--- config.mk ---
export PLATFORM = ihp-sg13g2
export DESIGN_NAME = operand_to_bcd_flat
export DESIGN_NICKNAME = d
export VERILOG_FILES = /design/src/rtl/calc_pkg.sv /design/src/rtl/operand_to_bcd_if.sv /design/src/rtl/bcd_add3.sv /design/src/rtl/operand_to_bcd.sv /design/src/flat_wrapper.sv
export SDC_FILE = /design/constraint.sdc
export NUM_CORES = 1
export LEC_CHECK = 0
export BUFFER_PORTS_ARGS = -buffer_cell sg13g2_buf_1
export CAP_MARGIN = 20
export CORE_MARGIN = 20
export CORE_UTILIZATION = 33
export DETAILED_ROUTE_END_ITERATION = 8
export GPL_ROUTABILITY_DRIVEN = 0
export PLACE_DENSITY = 0.47
export SLEW_MARGIN = 5
export SYNTH_ARGS = -nofsm -noshare
export SYNTH_HDL_FRONTEND = slang
export SYNTH_HIERARCHICAL = 1
export SYNTH_SLANG_ARGS = --single-unit
--- constraint.sdc ---
create_clock -name clk -period 3.6 [get_ports clk]
set_input_delay 0.72 -clock clk [delete_from_list [all_inputs] [get_ports clk]]
set_output_delay 0.72 -clock clk [all_outputs]
set_load 0.02 [all_outputs]
--- src/rtl/calc_pkg.sv ---
// ============================================================================
//  Module   : calc_pkg
//  Purpose  : Shared types and helpers for the binary-to-BCD conversion path.
//             Provides the converter state enum, the BCD digit type and the
//             scratch-digit sizing function.
//  Revision : 1.0 - initial release
// ============================================================================
`default_nettype none

package calc_pkg;

    // Converter sequencing states.
    typedef enum logic [0:0] {
        IDLE  = 1'b0,
        SHIFT = 1'b1
    } state_t;

    // One packed BCD digit.
    typedef logic [3:0] bcd_digit_t;

    // Number of BCD digits needed to hold any WIDTH-bit unsigned value:
    // ceil(width * log10(2)). log10(2) is approximated as 0.30103, which is
    // exact enough for every practical width (10 digits for width 32).
    function automatic int scratch_digits(input int width);
        return (width * 30103 + 99999) / 100000;
    endfunction

endpackage

`default_nettype wire

--- src/rtl/operand_to_bcd_if.sv ---
// ============================================================================
//  Module   : operand_to_bcd_if
//  Purpose  : Bundle between the operand source and the BCD converter.
//  Ports    : bin      - unsigned operand (master -> slave)
//             start    - conversion request (master -> slave)
//             digits   - BCD digits, digits[0] = ones (slave -> master)
//             overflow - last value was >= 10^DIGITS (slave -> master)
//             busy     - conversion in progress (slave -> master)
//             done     - one-cycle pulse, new digits valid (slave -> master)
//  Revision : 1.0 - initial release
// ============================================================================
`default_nettype none

interface operand_to_bcd_if
    import calc_pkg::*;
#(
    parameter int WIDTH  = 32,
    parameter int DIGITS = 4
);

    logic [WIDTH-1:0]        bin;
    logic                    start;
    bcd_digit_t [DIGITS-1:0] digits;
    logic                    overflow;
    logic                    busy;
    logic                    done;

    modport master (
        output bin,
        output start,
        input  digits,
        input  overflow,
        input  busy,
        input  done
    );

    modport slave (
        input  bin,
        input  start,
        output digits,
        output overflow,
        output busy,
        output done
    );

endinterface

`default_nettype wire

--- src/rtl/bcd_add3.sv ---
// ============================================================================
//  Module   : bcd_add3
//  Purpose  : Double-dabble digit correction. Adds 3 to a BCD digit of 5 or
//             more so that the following left shift carries into the next
//             decimal digit correctly. Purely combinational.
//  Ports    : d - input digit
//             y - corrected digit
//  Revision : 1.0 - initial release
// ============================================================================
`default_nettype none

module bcd_add3
    import calc_pkg::*;
(
    input  wire bcd_digit_t d,
    output bcd_digit_t      y
);

    // Digits only ever reach 9 before correction, so the 4-bit sum never wraps.
    assign y = (d >= 4'd5) ? bcd_digit_t'(d + 4'd3) : d;

endmodule

`default_nettype wire

--- src/rtl/operand_to_bcd.sv ---
// ============================================================================
//  Module   : operand_to_bcd
//  Purpose  : Sequential binary-to-BCD converter (shift-and-add-3). Converts
//             the full WIDTH-bit operand one bit per clock and exports the
//             DIGITS least-significant decimal digits plus an overflow flag.
//             Output digits change only on completion, all at once.
//  Ports    : clk     - system clock, rising edge
//             reset_n - asynchronous active-low reset
//             bus     - operand_to_bcd_if slave (bin, start, digits,
//                       overflow, busy, done)
//  Revision : 1.0 - initial release
// ============================================================================
`default_nettype none

module operand_to_bcd
    import calc_pkg::*;
#(
    parameter int WIDTH  = 32,
    parameter int DIGITS = 4,
    parameter bit AUTO   = 1'b1
)(
    input  wire logic       clk,
    input  wire logic       reset_n,
    operand_to_bcd_if.slave bus
);

    localparam int SD    = scratch_digits(WIDTH);
    localparam int CNT_W = (WIDTH > 1) ? $clog2(WIDTH) : 1;
    localparam logic [CNT_W-1:0] LAST_STEP = CNT_W'(WIDTH - 1);

    state_t                  r_state;
    logic [WIDTH-1:0]        r_shift;
    logic [WIDTH-1:0]        r_last_bin;
    logic [4*SD-1:0]         r_scratch;
    logic [CNT_W-1:0]        r_cnt;
    bcd_digit_t [DIGITS-1:0] r_digits;
    logic                    r_overflow;
    logic                    r_busy;
    logic                    r_done;

    logic [4*SD-1:0]         w_adj;
    logic [4*SD+WIDTH-1:0]   w_shifted;
    logic [4*SD-1:0]         w_next_scratch;
    logic [WIDTH-1:0]        w_next_shift;
    logic                    w_high_nz;
    logic                    w_trigger;

    // Per-digit add-3 correction ahead of the shift.
    generate
        for (genvar gi = 0; gi < SD; gi++) begin : g_add3
            bcd_add3 u_add3 (
                .d (r_scratch[4*gi +: 4]),
                .y (w_adj[4*gi +: 4])
            );
        end
    endgenerate

    // Adjusted scratch and binary shift register move left together as one word.
    assign w_shifted      = {w_adj, r_shift} << 1;
    assign w_next_scratch = w_shifted[4*SD+WIDTH-1:WIDTH];
    assign w_next_shift   = w_shifted[WIDTH-1:0];

    // Any nonzero digit beyond the exported ones means value >= 10^DIGITS.
    always_comb begin
        w_high_nz = 1'b0;
        for (int i = DIGITS; i < SD; i++) begin
            w_high_nz = w_high_nz | (w_next_scratch[4*i +: 4] != 4'd0);
        end
    end

    // An explicit start and an AUTO change in the same cycle collapse into one request.
    assign w_trigger = bus.start | (AUTO & (bus.bin != r_last_bin));

    always_ff @(posedge clk or negedge reset_n) begin
        if (!reset_n) begin
            r_state    <= IDLE;
            r_shift    <= '0;
            r_last_bin <= '0;
            r_scratch  <= '0;
            r_cnt      <= '0;
            r_digits   <= '0;
            r_overflow <= 1'b0;
            r_busy     <= 1'b0;
            r_done     <= 1'b0;
        end else begin
            r_done <= 1'b0;
            case (r_state)
                IDLE: begin
                    if (w_trigger) begin
                        r_state    <= SHIFT;
                        r_shift    <= bus.bin;
                        r_last_bin <= bus.bin;
                        r_scratch  <= '0;
                        r_cnt      <= '0;
                        r_busy     <= 1'b1;
                    end
                end
                SHIFT: begin
                    r_scratch <= w_next_scratch;
                    r_shift   <= w_next_shift;
                    r_cnt     <= r_cnt + CNT_W'(1);
                    if (r_cnt == LAST_STEP) begin
                        // Final shift: publish digits and flag in the same edge.
                        r_state    <= IDLE;
                        r_busy     <= 1'b0;
                        r_done     <= 1'b1;
                        r_digits   <= w_next_scratch[4*DIGITS-1:0];
                        r_overflow <= w_high_nz;
                    end
                end
                default: r_state <= IDLE;
            endcase
        end
    end

    assign bus.digits   = r_digits;
    assign bus.overflow = r_overflow;
    assign bus.busy     = r_busy;
    assign bus.done     = r_done;

endmodule

`default_nettype wire

--- src/flat_wrapper.sv ---
// flat-port wrapper written by rule: the top's interface ports become plain ports
module operand_to_bcd_flat import calc_pkg::*;
#(
    parameter int WIDTH  = 32,
    parameter int DIGITS = 4,
    parameter bit AUTO   = 1'b1
)
  (clk, reset_n, bus_bin, bus_start, bus_digits, bus_overflow, bus_busy, bus_done);
  operand_to_bcd_if #(.WIDTH(WIDTH), .DIGITS(DIGITS)) bus_i ();
  input  wire logic clk;
  input  wire logic reset_n;
  input wire logic [$bits(bus_i.bin)-1:0] bus_bin;
  input wire logic [$bits(bus_i.start)-1:0] bus_start;
  output wire logic [$bits(bus_i.digits)-1:0] bus_digits;
  output wire logic [$bits(bus_i.overflow)-1:0] bus_overflow;
  output wire logic [$bits(bus_i.busy)-1:0] bus_busy;
  output wire logic [$bits(bus_i.done)-1:0] bus_done;
  assign bus_i.bin = bus_bin;
  assign bus_i.start = bus_start;
  assign bus_digits = bus_i.digits;
  assign bus_overflow = bus_i.overflow;
  assign bus_busy = bus_i.busy;
  assign bus_done = bus_i.done;
  operand_to_bcd #(.WIDTH(WIDTH), .DIGITS(DIGITS), .AUTO(AUTO)) u_core (.clk(clk), .reset_n(reset_n), .bus(bus_i));
endmodule
==> results of run 1 <==
==> through the flow <==
stage | power, uW | hold slack (ns)
finish | 4620 | 0.292
global placement | 2790 | 0.282
floorplan | 2630 | 0.272
CTS | 4650 | 0.294
detailed placement | 2800 | 0.289
global route | 4800 | 0.309
==> sequential cells by signal, indices dropped and copies added, names as in the netlist <==
| signal | flops |
|---|---|
| u_core/r_last_bin | 32 |
| u_core/r_scratch | 40 |
| u_core/bus.busy | 1 |
| u_core/bus.done | 1 |
| u_core/r_shift | 32 |
| u_core/r_state | 1 |
| u_core/bus.digits | 16 |
| u_core/r_cnt | 5 |
| u_core/bus.overflow | 1 |
==> critical path: stages <==
cell     delay [ns]
buf_1          0.08
xor2_1         0.13
nor4_1         0.25
nand4_1        0.22
or3_1          0.26
buf_1          0.16
buf_1          0.17
buf_1          0.19
o21ai_1        0.13
==> routing by layer <==
metal,up-vias,GRT usage,wire length (um)
Metal5,-,0,0
Metal4,0,0,161
Metal3,47,0.0918,9760
Metal2,2304,0.142,11900
Metal1,2638,-,-
==> power breakdown <==
part	switching [uW]	internal [uW]	total, uW
Sequential	114	2170	2280
Combinational	245	254	499
Clock	523	1310	1840
Total	881	3740	4620
==> path summary, 6_finish.rpt <==
path / startpoint / end / slack, ns / cells after the start
worst min-delay path: u_core/r_cnt[3]$_DFFE_PN0P_ / u_core/r_cnt[3]$_DFFE_PN0P_ / 0.29 / 2
min in group asynchronous: reset_n / u_core/r_last_bin[16]$_DFFE_PN0P_ / 0.63 / 1
worst min register to register: u_core/r_cnt[3]$_DFFE_PN0P_ / u_core/r_cnt[3]$_DFFE_PN0P_ / 0.29 / 2
max in group asynchronous: reset_n / u_core/r_scratch[22]$_DFFE_PN0P_ / 2.03 / 5
worst max-delay path: bus_bin[4] / u_core/r_scratch[10]$_DFFE_PN0P_ / 1.51 / 9
worst max register to register: u_core/r_last_bin[4]$_DFFE_PN0P_ / u_core/r_scratch[10]$_DFFE_PN0P_ / 1.78 / 8
==> layout make-up <==
type,instances,area (sq um),share of cell area
Sequential cell,129,6320,0.454
Multi-Input combinational cell,458,4980,0.358
Clock buffer,49,1500,0.108
Timing Repair Buffer,120,871,0.0626
Inverter,43,234,0.0168
Clock inverter,1,5.44,0.000391
==> results summary, run 1 <==
The number of placed instances with taps included is 750. The run finished, with violations left. The arrival time at the worst endpoint is ~2.3 ns. The clock insertion delay at the later pin of the skew report came out at 0.37 ns.

The area of the core came out at 34900 sq um. The final core utilization is 0.398. In this run the post-CTS setup repair buffer count came out at 0.

Setup repair after global routing left no endpoint under its margin. The checks that failed: fanout limit. The clock net sink count is 129.

The max-fanout violation count is 1. Wires add up to 21800 um. The worst setup path is of the input port to register kind. After filler insertion, the fill cell instance count of the layout stands at roughly 2.2k. The post-route standard cell area excluding fillers came out at 13900 sq um. The width of the die came out at 229 um. The power per standard cell area came out at approximately 330 nW/um^2. The post-route non-filler standard cell count is 800. The total number of yosys warnings came out at 14. The synthesized netlist occupies a cell area of 11800 sq um.

Once detail routing completed, the nets flagged for antenna violations numbered 0. The number of antenna violations at the first check in global routing is 0. The number of diodes came out at 0. The deepest level of the CTS H-tree is 5.

The DRC marker count from the first detailed-route iteration came out at 226. The well tap count came out at 0. The total of cells resized after clock tree synthesis is 0. For this run, the top clock speed supported by timing is 479 MHz. After detailed routing, the average wire length per cell comes to around 27 um.

Entering global routing, the biggest net connects 17 pins. The clock tree root buffer cell is buf_8. The row count is 49. The length of the first detailed-routing pass in iterations came out at 4. The number of I/O port buffers is 53. The worst-case clock buffer depth is 3. The placed instances occupy a cell area of between 10000 and 15000 sq um.

Summing over every cut layer, the via total after detailed routing is 4989. Leaving out fill and tap cells, the most frequent cell in the layout is dfrbpq_1. The post-synthesis net count came out at 700. The gate count after technology mapping came out at 665. The initial utilization of the core area, before any placement, comes to 0.338. The clock slew at the register clock pins of the worst setup and hold paths came out at roughly 0.020 ns.

The first global-routing pass estimated 34700 um of wire. The number of ports placed on the die boundary is 54. The average footprint of a synthesized cell is ~18 sq um. The worst setup path is captured at a register.

The number of buffers inserted for hold repair after clock tree synthesis came out at 0. The total half-perimeter wirelength after legalization and detailed placement is 16500 um. The final layout contains 836 nets. The number of global-route vias before repair is 5304. The ratio of cells with drive above 1 in the final layout came out at 0.0875. The overall die area is about 53000 sq um. The number of pins with negative max-slew slack in the final report is 0. The die is around 230 um tall. The number of setup violations in the final report came out at 0.

The library cells used most frequently in the layout, excluding fill and tap cells, are dfrbpq_1 (129), buf_1 (120), nand2_1 (114), mux2_1 (60), o21ai_1 (57). Summed over all failing endpoints, the final setup total negative slack is 0 ns. The largest vdd supply drop came out at 0.00415 V. The layout overhead on the synthesized area came out at 17.7%.

The post-layout minimum cycle time came out at 2.09 ns. The global-route congestion overflow total is 0. The number of max-cap violations is 0. Of the available clock period, the critical path in the final layout requires 0.580. The residual DRC count came out at 0.

The maximum fanout encountered on the critical timing path is 8. The detailed-route vias per instance is 6.24. The min-delay analysis places its worst path in the category register to register. Data on the critical path is required at its endpoint by 3.83 ns. The worst setup path is launched from an input port.

The slack of the critical path is 1.51 ns. The transition time at the pin with the least slew margin came out at between 0.2 and 0.3 ns. TritonCTS built the clock tree. Across the routed clock network, the largest skew measured is approximately 0.005 ns.

The hold violation total from the final report came to 0. The analysis attributes to cell leakage a power of 1.40 uW. The global-route usage over all layers came out at 0.0571. The CTS buffer count came out at 49. The pre-CTS setup slack is 1.10 ns. The worst slew slack as a fraction of its limit came out at 0.896.
Power figures use the tool's default switching activity.
==> inputs of run 2 (changes only) <==
==> constraint.sdc (replaced) <==
create_clock -name clk -period 2.05 [get_ports clk]
set_input_delay 0.41 -clock clk [delete_from_list [all_inputs] [get_ports clk]]
set_output_delay 0.41 -clock clk [all_outputs]
set_load 0.02 [all_outputs]
==> run 2 against run 1 <==
The flow still finishes with violations (fanout limit). Sequential share of layout area fell by 0.27 points. Die area did not move. Register-to-register slack got worse by 1.3 ns. Count of clock-buffer cells in the layout did not move. Critical path depth did not move. Critical path type is now register to register. Largest power group unchanged. Highest routed layer unchanged.
==> results summary, run 2 (synthesis gave the netlist of run 1 again) <==
The max-fanout violation count came out at 1. Counting flops per register, the top entry is u_core/r_scratch. The clock slew at the register clock pins of the worst setup and hold paths came out at 0.03 ns.

The average detailed-routed wire length per instance is between 20 and 30 um. The number of global-route vias before repair is roughly 5.3k. The via count came out at approximately 5k. The overall die area came out at 52600 sq um. The tightest min-delay check is of the input port to register type.

The critical path endpoint category is a register. The number of setup violations in the final report is 0. The finished layout holds 806 standard cells, fillers aside.

The fraction of power consumed by sequential logic is 0.493. The maximum fanout encountered on the critical timing path is 8. The total of fill cells in the finished design came out at 2145. The row count came out at 49.

The share of total power dissipated in combinational logic is 0.107. The switching power of the nets is between 1500 and 2000 uW. The worst slew slack as a fraction of its limit came out at 0.878. The global-route congestion overflow total came out at 0. Buffers placed on the I/O ports in this run total 53. The number of antenna diodes in the final layout is 0. The worst setup path is of the register to register kind. The most common library cell in the layout ignoring fill and taps is dfrbpq_1.

The width of the die came out at approximately 230 um. The number of pins with negative max-slew slack in the final report is 0. The checks that failed: fanout limit. The area of the core is ~35000 sq um. The die is 229 um tall. In the finished design, the share of the clock period the worst path needs comes to 0.768. The final wirelength came out at between 20000 and 25000 um. The launching element type of the critical path is a register. The power per standard cell area is 580 nW/um^2. The detailed-route vias per instance came out at 6.19. CTS saw about 130 sinks. The total power draw is 8120 uW. The summed negative setup slack over all endpoints is 0 ns. The deepest level of the CTS H-tree is 5. The total half-perimeter wirelength after legalization and detailed placement is 16200 um. Setup slack closes at 0.477 ns. The timing-limited maximum frequency is ~640 MHz. The run finished, with violations left.

Counting the buffers created by CTS gives 49. In the final design database the tool counted around 840 nets. In this run, the number of DRC markers left after iteration 0 of detailed routing was 208.

The number of antenna violations at the first check in global routing is 0. The post-CTS setup buffer count is 0. The length of the first detailed-routing pass in iterations came out at 4. The largest registers in the layout are u_core/r_scratch x40, u_core/r_last_bin x32, u_core/r_shift x32. The switching share of power is 0.192. During tapcell insertion the tool placed 0 well taps. After layout, the minimum clock period comes to 1.57 ns. The global-route usage over all layers is 0.0578. The leakage power total came out at 1.40 uW. The pre-CTS setup slack came out at 0.105 ns. The detail route stage leaves a number of antenna-violating nets equal to 0.

Buffers inserted to repair hold after CTS numbered 0. For the worst setup path, the data arrival time is 1.80 ns. The clock insertion delay at the later pin of the skew report came out at between 0.3 and 0.4 ns. The worst-case clock buffer depth is 3. The largest vdd supply drop came out at 0.0102 V. The initial core utilization is 0.338. The residual DRC count is 0. The internal power of the cells totals 6560 uW. The worst hold path cell count is 3. The number of max-cap violations came out at 0. The data required time at the worst endpoint is 2.28 ns.

The share of total power dissipated in the clock network is 0.400. The hold violation total from the final report came out at 0. The transition time at the pin with the least slew margin came out at 0.305 ns. The maximum number of pins on one net before global-route repair came out at 17. For the worst flop-to-flop path, the logic depth is 9.

Post-CTS repair changed the size of 0 cells. Compared with the post-synthesis result, the final layout area differs by 18.4%. In the final layout, the share of cells above drive strength 1 is 0.100. between 50 and 60 I/O pins were placed.

The number of placed instances with taps included is 756. At the end of the flow the core is filled with cells to 0.401. The number of flip-flops under the largest register name came out at 40. The clock tree root buffer cell is buf_8. The final clock skew is between 0.007 and 0.008 ns. TritonCTS built the clock tree. The top cell types in the final layout, fill and taps aside, are dfrbpq_1 (129), buf_1 (115), nand2_1 (114), mux2_1 (60), o21ai_1 (57). Setup repair after global routing left no endpoint under its margin. The global-route wire length before repair came out at 35000 um.
==> run 2: cell count changes in the layout (fill, tap and decap cells not counted), sizes merged <==
| cell | change |
|---|---|
| buf | +6 |
==> run 2: metal layers <==
layer   GRT usage  wire (um)
Metal5          0          0
Metal3     0.0975      10200
Metal2      0.138      11600
Metal4          0        138
==> run 2: worst paths after layout <==
check	startpoint	end	slack, ns
setup / recovery	u_core/r_last_bin[6]$_DFFE_PN0P_	u_core/r_cnt[0]$_DFFE_PN0P_	0.48
hold / removal	bus_bin[21]	u_core/r_shift[21]$_DFFE_PN0P_	0.26
setup reg to reg	u_core/r_last_bin[6]$_DFFE_PN0P_	u_core/r_cnt[0]$_DFFE_PN0P_	0.48
hold reg to reg	u_core/r_shift[18]$_DFFE_PN0P_	u_core/r_shift[19]$_DFFE_PN0P_	0.30
max in group asynchronous	reset_n	u_core/r_scratch[28]$_DFFE_PN0P_	1.10
min in group asynchronous	reset_n	u_core/r_last_bin[11]$_DFFE_PN0P_	0.57
==> run 2: layout make-up <==
type / count / area [sq um] / area share
Sequential cell: 129 / 6320 / 0.452
Multi-Input combinational cell: 458 / 4980 / 0.356
Clock buffer: 49 / 1500 / 0.107
Timing Repair Buffer: 126 / 954 / 0.0682
Inverter: 43 / 234 / 0.0167
Clock inverter: 1 / 5.44 / 0.000389
==> run 2: worst max-delay path, cell delays in order, from the launching register on <==
cell and delay (ns):
dfrbpq_1 0.19, xor2_1 0.14, nor4_1 0.21, nand4_1 0.21, nor3_2 0.16, buf_2 0.14
buf_8 0.09, buf_2 0.12, nand3_1 0.11, o21ai_1 0.06
==> run 2: power by group through the flow <==
stage / registers, uW / clock network (uW) / logic (uW)
finish: 4000 / 3250 / 870
global route: 4040 / 3430 / 983
floorplan: 4050 / 0 / 555
detailed placement: 4030 / 0 / 884
global placement: 4010 / 0 / 878
CTS: 4000 / 3290 / 890
==> run 2: stage by stage <==
step / instance area (sq um) / hold WS, ns
6_report: 14000 / 0.256
5_1_grt: 14000 / 0.239
4_1_cts: 14000 / 0.240
3_5_place_dp: 12500 / 0.290
3_3_place_gp: 12500 / 0.285
2_1_floorplan: 11800 / 0.272
==> inputs of run 3 (changes only) <==
==> constraint.sdc (replaced) <==
create_clock -name clk -period 1.6 [get_ports clk]
set_input_delay 0.32 -clock clk [delete_from_list [all_inputs] [get_ports clk]]
set_output_delay 0.32 -clock clk [all_outputs]
set_load 0.02 [all_outputs]
==> run 3 against run 2 <==
The flow still finishes with violations (fanout limit). Worst setup slack worse by 0.38 ns. Sequential power up 28%. Register-to-register slack worse by 0.38 ns. Critical path depth up 1. Hold slack worse by 0.080 ns. Cell area up 2.9%. Combinational power up 32%. First-iteration DRC count down 27%. Critical path type unchanged. Largest cell class unchanged. Highest routed layer unchanged.
==> results summary, run 3 (synthesis gave the netlist of run 1 again) <==
The run finished, with violations left. The checks that failed: fanout limit. The worst hold path was traced through 3 stages.

The well tap count came out at 0. The first TritonRoute pass finished after 4 iterations. The arrival time at the worst endpoint came out at 1.74 ns. Along the worst path, the maximum fanout reaches 8.

The max-fanout violation count was 1. The row count came out at 49. The library cell used most frequently in the layout, excluding fill and tap cells, is buf_1. The clock slew at the register clock pins of the worst setup and hold paths came out at 0.02 ns.

The number of antenna diodes in the final layout is 0. The relative contribution of the clock network to total power is 0.398. After detailed routing, the average wire length per cell comes to 26.1 um. In this run the power spent charging and discharging nets is 2000 uW. The critical path starts at u_core/r_last_bin[17]$_DFFE_PN0P_. For flop-to-flop paths, the worst setup slack is 0.09 ns. The number of ports placed on the die boundary is 54. The endpoint identified for the worst register-to-register timing path is u_core/r_cnt[3]$_DFFE_PN0P_.

Setup repair after global routing could not meet its margin everywhere. Dividing the final minimum period by the clock period gives 0.941. The largest registers in the layout are u_core/r_scratch x40, u_core/r_last_bin x32, u_core/r_shift x32. The hold violation total from the final report came to 0.

The width of the die came out at about 230 um. The final wirelength is about 22000 um. IR analysis of the VDD net gives a maximum drop of around 0.012 V.

More flip-flops sit in one register than any other, and that register is u_core/r_scratch. The data required time at the worst endpoint came out at around 1.8 ns. The number of placed instances with taps included is 793. The routed wire length on Metal4 is 177 um. The total overflow left after global routing is 0. Of the total power, registers draw 0.491. The deepest level of the CTS H-tree is 5. Dividing total power by cell area gives a power density of 724 nW/um^2. The number of global-route vias before repair is 5400. The cell sitting at the root of the clock tree is a buf_8. The number of antenna violations at the first check in global routing is 0. The detailed-route vias per instance is roughly 6. The post-route non-filler standard cell count came out at 844. The number of setup violations in the final report came out at 0. The internal portion of the total power is 8420 uW. The leakage power total is 1.38 uW. The critical path is of the register to register type.

At the later pin of the worst-skew pair, clock insertion delay measures around 0.37 ns. In the layout the commonest cells are buf_1 (135), dfrbpq_1 (129), nand2_1 (114), mux2_1 (60), o21ai_1 (57). The Metal2 routed wirelength after detailed routing came out at 11600 um.

Subtracting the final worst setup slack from the clock period gives 1.51 ns. For this configuration, the core starts out at a cell density of 0.338. Once detail routing completed, the nets flagged for antenna violations numbered 0. The worst-case clock buffer depth is 3. The chip height is 229 um. The worst slew slack as a fraction of its limit came out at 0.876.

The net count reported at finish came out at 880. The tree built by TritonCTS fans out to 129 sinks. The worst reg-to-reg path cell count came out at 10. STA classifies the critical path startpoint as a register. The timing-limited maximum frequency is 664 MHz. The final core utilization came out at 0.412. TritonCTS built the clock tree. The share of total power dissipated in combinational logic is 0.110. The residual DRC count came out at 0. The first global-routing pass estimated ~35000 um of wire.

The layout overhead on the synthesized area came out at 21.9%. The min-delay analysis places its worst path in the category input port to register. The DRC marker count from the first detailed-route iteration came out at about 150. The maximum number of pins on one net before global-route repair is 17. The number of buffers inserted for hold repair after clock tree synthesis came out at 0. Counting the buffers created by CTS gives 49.

STA classifies the critical path endpoint as a register. In this run the tool buffered the top-level ports with between 50 and 60 buffer cells. The die covers approximately 53000 sq um.

The register with the most flip-flops in the layout has 40 of them. The final clock skew came out at 0.00549 ns. The total half-perimeter wirelength after legalization and detailed placement is 16800 um. The critical path ends at u_core/r_cnt[3]$_DFFE_PN0P_. The number of pins with negative max-slew slack in the final report was 0. The worst hold slack after final layout is 0.176 ns.

In this run the critical register-to-register path is launched from u_core/r_last_bin[17]$_DFFE_PN0P_. The number of max-cap violations came out at 0. Of the cells placed in the final design, the portion with a size suffix greater than 1 is 0.118. Across every metal layer, demand over resource in global routing totals 0.0581. The via count is 5069. The area of the core came out at ~35000 sq um. In the detailed route, the total length drawn on Metal3 is 10200 um. For the pin with the worst max-slew slack, the measured transition is 0.311 ns. Of the total power, the share spent switching nets is 0.192.
[run 3: changes by cell type in the layout (fill, tap and decap cells not counted)]
cell,change
buf_1,+20
buf_4,+11
buf_2,+5
buf_8,+2
nor4_1,-1
nor4_2,+1
[run 3: final cells by class]
class | count | area (sq um)
clock buffers | 49 | 1500
clock inverters | 1 | 5.44
fillers | 2115 | 20500
inverters | 43 | 234
multi-input cells | 458 | 4990
flip-flops and latches | 129 | 6320
repair buffers | 164 | 1350
[run 3: how the worst min path moves through the flow]
stage                                   start                             end  slack, ns
6_report                          bus_bin[12]  u_core/r_shift[12]$_DFFE_PN0P_       0.18
5_1_grt                           bus_bin[12]  u_core/r_shift[12]$_DFFE_PN0P_       0.16
4_1_cts                           bus_bin[23]  u_core/r_shift[23]$_DFFE_PN0P_       0.16
3_5_place_dp   u_core/r_shift[21]$_DFFE_PN0P_  u_core/r_shift[22]$_DFFE_PN0P_       0.29
3_3_place_gp      u_core/r_cnt[3]$_DFFE_PN0P_     u_core/r_cnt[3]$_DFFE_PN0P_       0.28
2_1_floorplan     u_core/r_cnt[3]$_DFFE_PN0P_     u_core/r_cnt[3]$_DFFE_PN0P_       0.27
[run 3: routing by layer]
layer / part of all wire / GRT usage
Metal5: 0 / 0
Metal4: 0.0080 / 0
Metal3: 0.46 / 0.0963
Metal2: 0.53 / 0.141
[run 3: worst max-delay path: stages, from the launching register on]
cell      delay, ns
dfrbpq_1       0.18
xor2_1         0.11
nor4_1         0.16
buf_2          0.11
nand4_1        0.10
buf_2          0.11
nor3_2         0.11
buf_1          0.16
buf_2          0.16
nand3_1        0.11
o21ai_1        0.06
[run 3: through the flow]
step	total power (uW)	instance area (sq um)	setup TNS [ns]	setup WS, ns
floorplan	5910	11800	0	0.174
global placement	6290	12900	-8.15	-0.140
detailed placement	6320	12900	-9.41	-0.183
CTS	10500	14400	0	0.0291
global route	10800	14400	-0.655	-0.0511
finish	10400	14400	0	0.0941
[run 3: power by group through the flow]
stage	Sequential, uW	Clock [uW]	Combinational, uW
after CTS	5130	4200	1170
after floorplan	5200	0	712
after detailed placement	5150	0	1160
after global placement	5140	0	1150
final	5120	4150	1150
after global routing	5170	4370	1290
[run 3: repair_timing]
| action | 4_1_cts | 5_1_grt |
|---|---|---|
| setup buffers | 0 | 1 |
| endpoints found under the setup margin | 0 | 56 |
| gates resized for setup | 0 | 1 |
